### config.mk
export PLATFORM = ihp-sg13g2
export DESIGN_NAME = pkt_mux_4x1_flat
export DESIGN_NICKNAME = d
export VERILOG_FILES = /design/src/rtl/mux_pkg.sv /design/src/rtl/pkt_mux_4x1_if.sv /design/src/rtl/rr_arbiter_4.sv /design/src/rtl/pkt_mux_4x1.sv /design/src/flat_wrapper.sv
export SDC_FILE = /design/constraint.sdc
export NUM_CORES = 1
export LEC_CHECK = 0
export ABC_AREA = 1
export BUFFER_PORTS_ARGS = -buffer_cell sg13g2_buf_4
export CORE_UTILIZATION = 54
export CTS_BUF_LIST = sg13g2_buf_8
export DETAILED_ROUTE_END_ITERATION = 7
export PLACE_DENSITY = 0.95
export SYNTH_ARGS = -nofsm -noshare
export SYNTH_HDL_FRONTEND = slang
export SYNTH_SLANG_ARGS = --single-unit
### constraint.sdc
create_clock -name clk -period 2 [get_ports clk]
set_input_delay 0.4 -clock clk [delete_from_list [all_inputs] [get_ports clk]]
set_output_delay 0.4 -clock clk [all_outputs]
set_load 0.01 [all_outputs]
### src/rtl/mux_pkg.sv
// Shared definitions for the 4-channel packet mux/demux pair.
// The sel encoding here is common to both directions.
package mux_pkg;

    localparam int NUM_CH = 4;
    localparam int SEL_W  = 2;

    typedef enum logic {
        IDLE = 1'b0,
        LOCK = 1'b1
    } mux_state_t;

endpackage

### src/rtl/pkt_mux_4x1_if.sv
// Stream bundle for pkt_mux_4x1: four valid/ready input channels and one tagged output.
// The slave modport is the mux side; the master modport is the upstream/downstream side.
interface pkt_mux_4x1_if
    import mux_pkg::*;
#(
    parameter int WIDTH = 8
);

    logic [NUM_CH-1:0]       in_valid;
    logic [NUM_CH-1:0]       in_ready;
    logic [NUM_CH*WIDTH-1:0] in_data;
    logic [NUM_CH-1:0]       in_last;
    logic                    out_valid;
    logic                    out_ready;
    logic [WIDTH-1:0]        out_data;
    logic                    out_last;
    logic [SEL_W-1:0]        out_sel;

    modport slave (
        input  in_valid, in_data, in_last, out_ready,
        output in_ready, out_valid, out_data, out_last, out_sel
    );

    modport master (
        output in_valid, in_data, in_last, out_ready,
        input  in_ready, out_valid, out_data, out_last, out_sel
    );

endinterface

### src/rtl/rr_arbiter_4.sv
// Combinational round-robin pick among four requests, scanning upward from ptr with wrap.
module rr_arbiter_4
    import mux_pkg::*;
(
    input  logic [NUM_CH-1:0] req,
    input  logic [SEL_W-1:0]  ptr,
    output logic [NUM_CH-1:0] grant,
    output logic [SEL_W-1:0]  grant_idx
);

    logic [SEL_W-1:0] idx;

    // Scan from the farthest offset down so the nearest requester to ptr wins last.
    always_comb begin
        grant     = '0;
        grant_idx = '0;
        idx       = '0;
        for (int i = NUM_CH - 1; i >= 0; i--) begin
            idx = ptr + i[SEL_W-1:0];
            if (req[idx]) begin
                grant      = '0;
                grant[idx] = 1'b1;
                grant_idx  = idx;
            end
        end
    end

endmodule

### src/rtl/pkt_mux_4x1.sv
// Four-to-one packet mux: round-robin between packets, no interleaving within one,
// single registered output stage tagged with the source channel.
//
//   state | meaning
//   IDLE  | between packets; round-robin grant from ptr
//   LOCK  | mid-packet; only lock_ch may transfer until its last beat
module pkt_mux_4x1
    import mux_pkg::*;
#(
    parameter int WIDTH = 8
) (
    input  logic            clk,
    input  logic            rst_n,
    pkt_mux_4x1_if.slave    bus
);

    mux_state_t        state_q, state_d;
    logic [SEL_W-1:0]  ptr_q, ptr_d;
    logic [SEL_W-1:0]  lock_q, lock_d;

    logic              out_valid_q;
    logic [WIDTH-1:0]  out_data_q;
    logic              out_last_q;
    logic [SEL_W-1:0]  out_sel_q;

    logic              load_en;
    logic              xfer;
    logic [NUM_CH-1:0] req;
    logic [NUM_CH-1:0] grant;
    logic [NUM_CH-1:0] in_ready_w;
    logic [SEL_W-1:0]  grant_idx;
    logic [WIDTH-1:0]  sel_data;
    logic              sel_last;

    assign load_en = !out_valid_q | bus.out_ready;

    always_comb begin
        req = bus.in_valid;
        if (state_q == LOCK) begin
            req = bus.in_valid & (NUM_CH'(1) << lock_q);
        end
    end

    rr_arbiter_4 u_arb (
        .req       (req),
        .ptr       (ptr_q),
        .grant     (grant),
        .grant_idx (grant_idx)
    );

    // rst_n gates ready so no upstream beat is consumed while the output stage is held clear.
    assign in_ready_w   = grant & {NUM_CH{load_en & rst_n}};
    assign bus.in_ready = in_ready_w;
    assign xfer         = |(bus.in_valid & in_ready_w);
    assign sel_data     = bus.in_data[grant_idx*WIDTH +: WIDTH];
    assign sel_last     = bus.in_last[grant_idx];

    always_comb begin
        state_d = state_q;
        ptr_d   = ptr_q;
        lock_d  = lock_q;
        if (xfer) begin
            case (state_q)
                IDLE: begin
                    if (sel_last) begin
                        ptr_d = grant_idx + 2'd1;
                    end else begin
                        state_d = LOCK;
                        lock_d  = grant_idx;
                    end
                end
                LOCK: begin
                    if (sel_last) begin
                        state_d = IDLE;
                        ptr_d   = lock_q + 2'd1;
                    end
                end
                default: state_d = IDLE;
            endcase
        end
    end

    always_ff @(posedge clk or negedge rst_n) begin
        if (!rst_n) begin
            state_q <= IDLE;
            ptr_q   <= '0;
            lock_q  <= '0;
        end else begin
            state_q <= state_d;
            ptr_q   <= ptr_d;
            lock_q  <= lock_d;
        end
    end

    always_ff @(posedge clk or negedge rst_n) begin
        if (!rst_n) begin
            out_valid_q <= 1'b0;
            out_data_q  <= '0;
            out_last_q  <= 1'b0;
            out_sel_q   <= '0;
        end else if (xfer) begin
            out_valid_q <= 1'b1;
            out_data_q  <= sel_data;
            out_last_q  <= sel_last;
            out_sel_q   <= grant_idx;
        end else if (load_en) begin
            out_valid_q <= 1'b0;
        end
    end

    assign bus.out_valid = out_valid_q;
    assign bus.out_data  = out_data_q;
    assign bus.out_last  = out_last_q;
    assign bus.out_sel   = out_sel_q;

endmodule

### src/flat_wrapper.sv
// flat-port wrapper written by rule: the top's interface ports become plain ports
module pkt_mux_4x1_flat import mux_pkg::*;
#(
    parameter int WIDTH = 8
)
  (clk, rst_n, bus_in_valid, bus_in_data, bus_in_last, bus_out_ready, bus_in_ready, bus_out_valid, bus_out_data, bus_out_last, bus_out_sel);
  pkt_mux_4x1_if #(.WIDTH(WIDTH)) bus_i ();
  input  logic clk;
  input  logic rst_n;
  input wire logic [$bits(bus_i.in_valid)-1:0] bus_in_valid;
  input wire logic [$bits(bus_i.in_data)-1:0] bus_in_data;
  input wire logic [$bits(bus_i.in_last)-1:0] bus_in_last;
  input wire logic [$bits(bus_i.out_ready)-1:0] bus_out_ready;
  output wire logic [$bits(bus_i.in_ready)-1:0] bus_in_ready;
  output wire logic [$bits(bus_i.out_valid)-1:0] bus_out_valid;
  output wire logic [$bits(bus_i.out_data)-1:0] bus_out_data;
  output wire logic [$bits(bus_i.out_last)-1:0] bus_out_last;
  output wire logic [$bits(bus_i.out_sel)-1:0] bus_out_sel;
  assign bus_i.in_valid = bus_in_valid;
  assign bus_i.in_data = bus_in_data;
  assign bus_i.in_last = bus_in_last;
  assign bus_i.out_ready = bus_out_ready;
  assign bus_in_ready = bus_i.in_ready;
  assign bus_out_valid = bus_i.out_valid;
  assign bus_out_data = bus_i.out_data;
  assign bus_out_last = bus_i.out_last;
  assign bus_out_sel = bus_i.out_sel;
  pkt_mux_4x1 #(.WIDTH(WIDTH)) u_core (.clk(clk), .rst_n(rst_n), .bus(bus_i));
endmodule
==> impl_metrics.py, run 1 <==
metrics = {
    "hold_path": {
        "hp-class": "flip-flop to flip-flop",
    },
    "floorplanning": {
        "die_h_um": 107,
        "io_pins": 59,
        "die_x_um": 107,
        "tapCellCount": 0,
        "initial_core_util": 0.575,
        "num_rows": 18,
        "die_area_um2": 11400,
        "core-area_um2": 4870,
    },
    "synth": {
        "ys_warn_count": 1,
        "synth-seq-cells": 17,
        "syn-num-nets": 279,
        "synth_area_per_cell_um2": 11.8,
        "ys_seq_area_frac": 0.298,
        "synth_cell_types": 23,
        "synth_area_um2": 2800,
        "synth_cells": 236,
    },
    "timing": {
        "hold_violations": 0,
        "max_freq_mhz": 534,
        "skew_ns": 0.00299,
        "relSlewSlack": 0.902,
        "drv_fanout": 0,
        "fin_crit_sh": 0.936,
        "finalSetupViolCount": 0,
        "min_period_ns": 1.87,
        "report.final.slew_viol_count": 0,
        "worstMarginPinSlew_ns": 0.245,
    },
    "routing": {
        "ant_nets": 0,
        "metal2Wirelength_um": 3490,
        "dr_wl_metal3_um": 2930,
        "avgViaCountPerCell": 5.64,
        "wl_um": 6670,
        "via_count": 1755,
        "dr.pass1.iters": 4,
        "drt_iter0_markers": 104,
        "dr_wl_metal4_um": 235,
        "post_drt_wl_per_cell_um": 21.5,
        "route.detailed.drc": 0,
    },
    "placed_design": {
        "dp_hpwl_um": 5430,
        "portBuffers": 58,
        "routabilityCongestion": 0.555,
    },
    "setup_path": {
        "crit_arrival_ns": 1.89,
        "critPathCaptureType": "flip-flop",
        "crit_required_ns": 2.02,
        "start_kind": "flip-flop",
        "criticalPathCategory": "flip-flop to flip-flop",
        "critPathMaxFanout": 7,
    },
    "global_route": {
        "antenna_found_initial": 0,
        "grt_pass1_vias": 1731,
        "grt_overflow_total": 0,
        "grt_pass1_wl_um": 10600,
        "grt_usage": 0.0836,
        "grt_max_degree": 9,
    },
    "cells_and_area": {
        "drive_above_1_share": 0.347,
        "final_common_cell": "buf_4",
        "multi_input_area_um2": 1630,
        "final_util": 0.776,
        "ff_latch_area_um2": 835,
        "fill_cells": 227,
        "layout.nets": 353,
        "layout_common_cells": "buf_4, nand2_1, o21ai_1",
        "area_growth_pct": 35.0,
        "diodes": 0,
    },
    "clocking": {
        "clk_latency_ns": 0.14,
        "h-tree-depth": 2,
        "root_buffer": "buf_8",
        "cts-buffers-inserted": 5,
        "cts.path.max_buffers": 2,
        "path_clk_slew_ns": 0.03,
        "cts_tree": "built",
        "clock-sinks": 17,
    },
    "run_status": {
        "status": "finished, final reports clean",
    },
    "job": {
        "maxCapViolCount": 0,
    },
}
==> what timing repair did <==
action / 4_1_cts / 5_1_grt
hold buffers: 0 / 0
setup buffers: 0 / 3
endpoints found under the setup margin: 0 / 6
gates resized for setup: 0 / 1
==> routing by layer <==
| metal | vias to the layer above | track usage | share of wire |
|---|---|---|---|
| Metal5 | - | 0 | 0.0028 |
| Metal4 | 4 | 0.00257 | 0.035 |
| Metal3 | 60 | 0.129 | 0.44 |
| Metal2 | 778 | 0.213 | 0.52 |
| Metal1 | 913 | - | - |
==> path summary, 6_finish.rpt <==
path                                                    start                                  to  slack, ns  cells past startpoint
min in group asynchronous                               rst_n  u_core.bus.out_data[1]$_DFFE_PN0P_       0.45                      1
min reg2reg                u_core.bus.out_data[2]$_DFFE_PN0P_  u_core.bus.out_data[2]$_DFFE_PN0P_       0.30                      2
min                        u_core.bus.out_data[2]$_DFFE_PN0P_  u_core.bus.out_data[2]$_DFFE_PN0P_       0.30                      2
max in group asynchronous                               rst_n          u_core.state_q$_DFFE_PN0P_       0.99                      3
max reg2reg                       u_core.ptr_q[0]$_DFFE_PN0P_         u_core.ptr_q[1]$_DFFE_PN0P_       0.13                     15
max                               u_core.ptr_q[0]$_DFFE_PN0P_         u_core.ptr_q[1]$_DFFE_PN0P_       0.13                     15
==> cells in the mapped netlist, drive strengths merged <==
cell type / count / share of area
xnor2: 1 / 0.0052
nand3b: 2 / 0.0091
buf: 7 / 0.051
dfrbpq: 17 / 0.30
nor2b: 1 / 0.0032
a21oi: 13 / 0.048
nor2: 29 / 0.088
inv: 30 / 0.070
nand3: 20 / 0.065
nand2: 64 / 0.19
nor3: 4 / 0.013
nand2b: 18 / 0.062
nand4: 1 / 0.0039
o21ai: 29 / 0.094
==> through the flow <==
stage	setup TNS [ns]	instances	setup WS [ns]	area, um^2	hold WS (ns)
2_1_floorplan	0	236	0.482	2800	0.284
3_3_place_gp	0	300	0.137	3610	0.290
4_1_cts	0	308	0.128	3740	0.307
5_1_grt	-0.0555	311	-0.0489	3770	0.317
3_5_place_dp	0	300	0.104	3610	0.295
6_report	0	311	0.129	3770	0.304
==> state kept, by name, indices dropped and copies added (netlist names) <==
| signal | count |
|---|---|
| u_core.bus.out_data | 8 |
| u_core.bus.out_last | 1 |
| u_core.bus.out_sel | 2 |
| u_core.bus.out_valid | 1 |
| u_core.lock_q | 2 |
| u_core.ptr_q | 2 |
| u_core.state_q | 1 |
==> critical path, stage by stage, from the launching register on <==
cell	delay [ns]
dfrbpq_1	0.26
nand2_1	0.12
inv_1	0.11
nand4_1	0.10
nand2_1	0.08
nor2_2	0.07
inv_1	0.04
nand2_1	0.07
a21oi_2	0.14
nand2_2	0.09
buf_4	0.11
buf_1	0.15
a21oi_2	0.12
xnor2_1	0.12
nand3_1	0.12
nand2_1	0.06
==> area by class of cell <==
class	count	area share
Clock buffer	5	0.0313
Clock inverter	3	0.00433
Inverter	30	0.0519
Multi-Input combinational cell	182	0.431
Sequential cell	17	0.221
Timing Repair Buffer	74	0.261
==> cells by family (layout without fill, tap and decap cells) <==
kind of cell              after synthesis  in the layout  synth area share
xor gates and xnor gates                1              1           0.00519
and+or+nand+nor                       139            139             0.434
DFF                                    17             17             0.298
buffers and inverters                  37            112             0.121
AOI/OAI and AO/OA                      42             42             0.142
Power of run 1 is left out: the tool's default activity adds up to more than one toggle a clock period on the data nets, which glitch-free logic cannot reach.
==> inputs of run 2 (changes only) <==
CORE_UTILIZATION = 53   (was 54)
PLACE_DENSITY = 0.94   (was 0.95)
SYNTH_HIERARCHICAL = 1   (was default)
==> run 2 against run 1 <==
Effect of this change: clock skew about the same; hold slack got worse by 0.0032 ns; critical path type is now input port to output port; highest routed layer is now Metal4; sequential share of layout area decreased by 1.4 points; register-to-register slack about the same; via count increased by 9.3%; final cell count increased by 6.4%; non-clock buffer count increased by 22; area after synthesis decreased by 2.1%; global-route usage increased by 0.52 points; critical path depth decreased by 1.
==> impl_metrics.py, run 2 <==
metrics = {
    "setup_path": {
        "crit_family": "simple AND/OR/NAND/NOR gates",
        "start_kind": "input port",
        "crit_path_frequent_cell": "nand2_2",
        "cp_slowest_cell": "buf_2",
        "critPathMaxFanout": 5,
        "crit_arrival_ns": 1.56,
        "crit_required_ns": 1.60,
        "slowest_delay_ns": 0.13,
        "criticalPathCategory": "input port to output port",
        "crit_buf_inv": 5,
        "crit_path_cell_trace": "buf_4, inv_1, nor3_2, buf_2, nand3_1, nand2_2, nand2b_1, nand2_2, nand2_2, nand2_2, a21oi_1, inv_2, nor3_2, buf_4",
        "critPathCaptureType": "output port",
    },
    "global_route": {
        "grt_pass1_vias": 1759,
        "grt_overflow_total": 0,
        "grt_pass1_wl_um": 11200,
        "grt_max_degree": 9,
        "antenna_found_initial": 0,
        "grt_usage": 0.0888,
    },
    "routing": {
        "dr.pass1.iters": 4,
        "wl_um": 7700,
        "route.detailed.drc": 0,
        "post_drt_wl_per_cell_um": 23.3,
        "drt_iter0_markers": 162,
        "via_count": 1919,
        "ant_nets": 0,
        "avgViaCountPerCell": 5.80,
    },
    "floorplanning": {
        "io_pins": 59,
        "num_rows": 18,
        "tapCellCount": 0,
        "core-area_um2": 4870,
        "die_area_um2": 11400,
        "die_x_um": 107,
        "die_h_um": 107,
        "initial_core_util": 0.562,
    },
    "placed_design": {
        "dp_hpwl_um": 5810,
        "post-place-cells": 313,
        "routabilityCongestion": 0.512,
        "portBuffers": 58,
    },
    "clocking": {
        "clock-sinks": 17,
        "cts-buffers-inserted": 5,
        "path_clk_slew_ns": 0.03,
        "root_buffer": "buf_8",
        "clk_latency_ns": 0.14,
        "cts_tree": "built",
        "h-tree-depth": 2,
        "cts.path.max_buffers": 2,
        "hold_buffers": 0,
    },
    "cells_and_area": {
        "final_common_cell": "buf_4",
        "largest_reg_flops": 8,
        "diodes": 0,
        "stdcell_count": 331,
        "drive_above_1_share": 0.387,
        "layout.nets": 373,
        "final_util": 0.827,
        "layout_common_cells": "buf_4, nand2_1, o21ai_1",
        "fill_cells": 184,
        "area_growth_pct": 47.1,
    },
    "synth": {
        "synth_cell_types": 28,
        "synth_area_leaders": "dfrbpq_1, o21ai_1, nand2_1",
        "syn-num-nets": 278,
        "yosysMostFrequentCell": "nand2_1",
        "ys_warn_count": 5,
        "synth_top_area_cell": "dfrbpq_1",
        "synth_area_um2": 2740,
        "synth-seq-cells": 17,
        "synth_area_per_cell_um2": 11.6,
        "synth_common_cells": "nand2_1, o21ai_1, inv_1",
        "synth_cells": 235,
        "ys_seq_area_frac": 0.304,
        "ys.flop_type": "dfrbpq_1",
        "netlist.area_leader.share": 0.304,
    },
    "timing": {
        "report.final.slew_viol_count": 0,
        "relSlewSlack": 0.916,
        "hold_violations": 0,
        "skew_ns": 0.00304,
        "drv_fanout": 0,
        "whs_ns": 0.301,
        "worstMarginPinSlew_ns": 0.211,
        "max_freq_mhz": 511,
        "min_period_ns": 1.96,
        "fin_crit_sh": 0.978,
        "finalSetupViolCount": 0,
    },
    "run_status": {
        "status": "finished, final reports clean",
    },
    "job": {
        "maxCapViolCount": 0,
    },
    "hold_path": {
        "hp-class": "flip-flop to flip-flop",
    },
}
run 2: timing repair:
| item | CTS | global route |
|---|---|---|
| setup buffers | 0 | 10 |
| gates resized for setup | 0 | 24 |
| endpoints found under the hold margin | 0 | 0 |
| endpoints found under the setup margin | 0 | 20 |
run 2: cells by family (layout without fill, tap and decap cells):
group,after synthesis,after routing,synth area share
AO/OA/AOI/OAI,55,55,0.185
XOR/XNOR,1,1,0.00531
buffers and inverters,47,143,0.140
flip-flops,17,17,0.304
AND/OR/NAND/NOR,115,115,0.365
run 2: worst paths after layout:
kind / from / to / slack (ns) / cells after the start
min: u_core/lock_q[0]$_DFFE_PN0P_ / u_core/lock_q[0]$_DFFE_PN0P_ / 0.30 / 2
max reg2reg: u_core/ptr_q[0]$_DFFE_PN0P_ / u_core/bus.out_data[4]$_DFFE_PN0P_ / 0.12 / 15
min reg2reg: u_core/lock_q[0]$_DFFE_PN0P_ / u_core/lock_q[0]$_DFFE_PN0P_ / 0.30 / 2
max: bus_in_valid[2] / bus_in_ready[1] / 0.04 / 14
max in group asynchronous: rst_n / u_core/bus.out_data[0]$_DFFE_PN0P_ / 1.10 / 3
min in group asynchronous: rst_n / u_core/bus.out_data[4]$_DFFE_PN0P_ / 0.65 / 2
run 2: layout make-up:
class	count	area (um^2)	area share
Multi-Input combinational cell	171	1600	0.397
Timing Repair Buffer	96	1200	0.298
Sequential cell	17	835	0.207
Inverter	39	256	0.0636
Clock buffer	5	118	0.0293
Clock inverter	3	16.3	0.00406
run 2: per-layer routing:
| layer | wire (um) | up-vias | global-route usage |
|---|---|---|---|
| Metal4 | 652 | 0 | 0.00300 |
| Metal1 | - | 950 | - |
| Metal3 | 2650 | 123 | 0.114 |
| Metal2 | 4400 | 846 | 0.257 |
| Metal5 | 0 | - | 0 |
run 2: worst register-to-register path: stages, from the launching register on:
cell and delay (ns):
dfrbpq_1 0.23, buf_1 0.21, nor2_2 0.09, nand2_1 0.06
nand2_1 0.10, nor2_2 0.08, buf_1 0.12, o21ai_1 0.09
a21oi_1 0.13, inv_2 0.07, nor4_2 0.16, nor2_2 0.06
nand2_2 0.09, buf_2 0.13, nand2_1 0.08, o21ai_1 0.06
run 2: metrics by stage:
stage	setup slack (ns)	setup TNS [ns]	cell area, um^2
5_1_grt	-0.0754	-0.536	4020
6_report	0.0442	0	4020
3_3_place_gp	0.0263	0	3710
4_1_cts	0.0348	0	3850
2_1_floorplan	0.0210	0	2740
3_5_place_dp	-0.0777	-0.383	3710
Power of run 2 is left out for the same reason.
==> inputs of run 3 (changes only) <==
CORE_UTILIZATION = 52   (was 53)
CTS_BUF_LIST = sg13g2_buf_16   (was sg13g2_buf_8)
PLACE_DENSITY = 0.92   (was 0.94)
==> run 3 against run 2 <==
Effect of this change: the run now ends with negative setup slack unresolved; sequential cell count unchanged; register-to-register slack got worse by 0.13 ns; sequential share of layout area decreased by 0.72 points; utilization increased by 2.6 points; die area increased by 1.3%; final cell count increased by 1.8%; critical endpoint is now u_core/ptr_q[1]$_DFFE_PN0P_; largest cell class unchanged; highest routed layer unchanged.
==> impl_metrics.py, run 3 (synthesis gave the netlist of run 2 again) <==
metrics = {
    "placed_design": {
        "post-place-cells": 316,
        "post-place-ws_ns": -0.0580,
        "routabilityCongestion": 0.552,
        "portBuffers": 58,
        "dp_hpwl_um": 5570,
    },
    "timing": {
        "worstMarginPinSlew_ns": 0.252,
        "rsz0062_at_grt": "yes",
        "finalSetupViolCount": 2,
        "fin_tns_setup_ns": -0.0225,
        "relSlewSlack": 0.900,
        "skew_ns": 0.00125,
        "min_period_ns": 2.01,
        "setup_ws_ns": -0.0133,
        "drv_fanout": 0,
        "fin_crit_sh": 1.01,
        "hold_violations": 0,
        "report.final.slew_viol_count": 0,
        "max_freq_mhz": 497,
    },
    "routing": {
        "metal2Wirelength_um": 4170,
        "post_drt_wl_per_cell_um": 25.3,
        "avgViaCountPerCell": 6.02,
        "dr.pass1.iters": 4,
        "drt_iter0_markers": 251,
        "dr_wl_metal3_um": 3300,
        "routed.top_layer": "Metal4",
        "ant_nets": 0,
        "wl_um": 8530,
        "dr_wl_metal4_um": 1060,
        "route.detailed.drc": 0,
        "via_count": 2030,
    },
    "setup_path": {
        "rrSetupSlack_ns": -0.01,
        "crit_required_ns": 2.01,
        "worstRegToRegCells": 20,
        "crit_arrival_ns": 2.02,
        "worst_r2r_endpoint": "u_core/ptr_q[1]$_DFFE_PN0P_",
        "critPathCaptureType": "flip-flop",
        "critPathMaxFanout": 8,
        "start_kind": "flip-flop",
        "r2r_start": "u_core/state_q$_DFFE_PN0P_",
        "criticalPathCategory": "flip-flop to flip-flop",
    },
    "floorplanning": {
        "die_area_um2": 11600,
        "io_pins": 59,
        "die_h_um": 108,
        "tapCellCount": 0,
        "initial_core_util": 0.559,
        "core-area_um2": 4900,
        "num_rows": 18,
        "die_x_um": 108,
    },
    "run_status": {
        "status": "finished, violations left",
        "violations": "negative setup slack",
    },
    "hold_path": {
        "worstHoldStart": "u_core/bus.out_data[4]$_DFFE_PN0P_",
        "hold_path_end": "u_core/bus.out_data[4]$_DFFE_PN0P_",
        "whs_path_depth": 2,
        "hp-class": "flip-flop to flip-flop",
    },
    "global_route": {
        "grt_pass1_vias": 1823,
        "grt_pass1_wl_um": 11800,
        "antenna_found_initial": 0,
        "grt_overflow_total": 0,
        "grt_max_degree": 9,
        "grt_usage": 0.0945,
    },
    "cells_and_area": {
        "fill_cells": 163,
        "layout.nets": 379,
        "stdcell_count": 337,
        "diodes": 0,
        "largest_reg_flops": 8,
        "drive_above_1_share": 0.386,
        "final_common_cell": "buf_4",
        "area_growth_pct": 52.7,
        "layout_common_cells": "buf_4, nand2_1, o21ai_1",
    },
    "clocking": {
        "path_clk_slew_ns": 0.02,
        "h-tree-depth": 2,
        "cts_tree": "built",
        "cts.path.max_buffers": 2,
        "clk_latency_ns": 0.13,
        "root_buffer": "buf_16",
        "clock-sinks": 17,
        "cts-buffers-inserted": 5,
    },
    "job": {
        "maxCapViolCount": 0,
    },
}
==> run 3: cell count changes in the layout (fill, tap and decap cells not counted), sizes merged <==
cell / delta
buf: +6
==> run 3: cell type report <==
cell class              count  area, um^2  share of cell area
repair buffers            102        1250               0.300
flip-flops and latches     17         836               0.200
inverters                  39         265              0.0634
multi-input cells         171        1580               0.379
clock inverters             3        16.3             0.00391
clock buffers               5         227              0.0543
==> run 3: layer usage <==
metal,GRT usage,up-vias
Metal5,0,-
Metal2,0.249,915
Metal4,0.00596,0
Metal1,-,964
Metal3,0.138,151
==> run 3: worst max path at each step <==
stage	cells after the start	to	from	slack (ns)
final	20	u_core/ptr_q[1]$_DFFE_PN0P_	u_core/state_q$_DFFE_PN0P_	-0.01
after global placement	16	bus_in_ready[2]	bus_in_valid[3]	0.02
after detailed placement	19	u_core/bus.out_data[3]$_DFFE_PN0P_	bus_in_valid[3]	-0.06
after global routing	20	u_core/ptr_q[1]$_DFFE_PN0P_	u_core/state_q$_DFFE_PN0P_	-0.19
after floorplan	17	u_core/lock_q[0]$_DFFE_PN0P_	bus_in_valid[3]	0.02
after CTS	15	bus_in_ready[1]	bus_in_valid[2]	0.00007
==> run 3: critical path, stage by stage, from the launching register on <==
cell,delay [ns]
dfrbpq_2,0.23
nand2_1,0.12
and3_1,0.15
nand2_1,0.08
nand2_2,0.08
nand2_2,0.05
nand4_1,0.19
nand2_1,0.09
nand2_1,0.06
nand2_1,0.04
nand2_1,0.05
nand2_1,0.04
nand3_1,0.09
buf_1,0.09
nor2_1,0.07
nor2_2,0.06
nand2_2,0.08
buf_8,0.10
nand2_2,0.08
nand2_1,0.05
nand2_1,0.06
==> run 3: repair_timing <==
action / in CTS / in global routing
hold buffers: 0 / 0
setup buffers: 1 / 12
gates cloned: 0 / 0
resized for setup: 2 / 26
pin swaps: 0 / 13
setup endpoints to repair: 2 / 20
==> run 3: stage by stage <==
| step | cell area, um^2 | util | hold slack (ns) |
|---|---|---|---|
| final | 4180 | 0.853 | 0.298 |
| after global routing | 4180 | 0.853 | 0.321 |
| after CTS | 3990 | 0.815 | 0.299 |
| after detailed placement | 3730 | 0.762 | 0.292 |
| after global placement | 3730 | 0.762 | 0.288 |
| after floorplan | 2740 | - | 0.274 |
Power of run 3 is left out for the same reason.
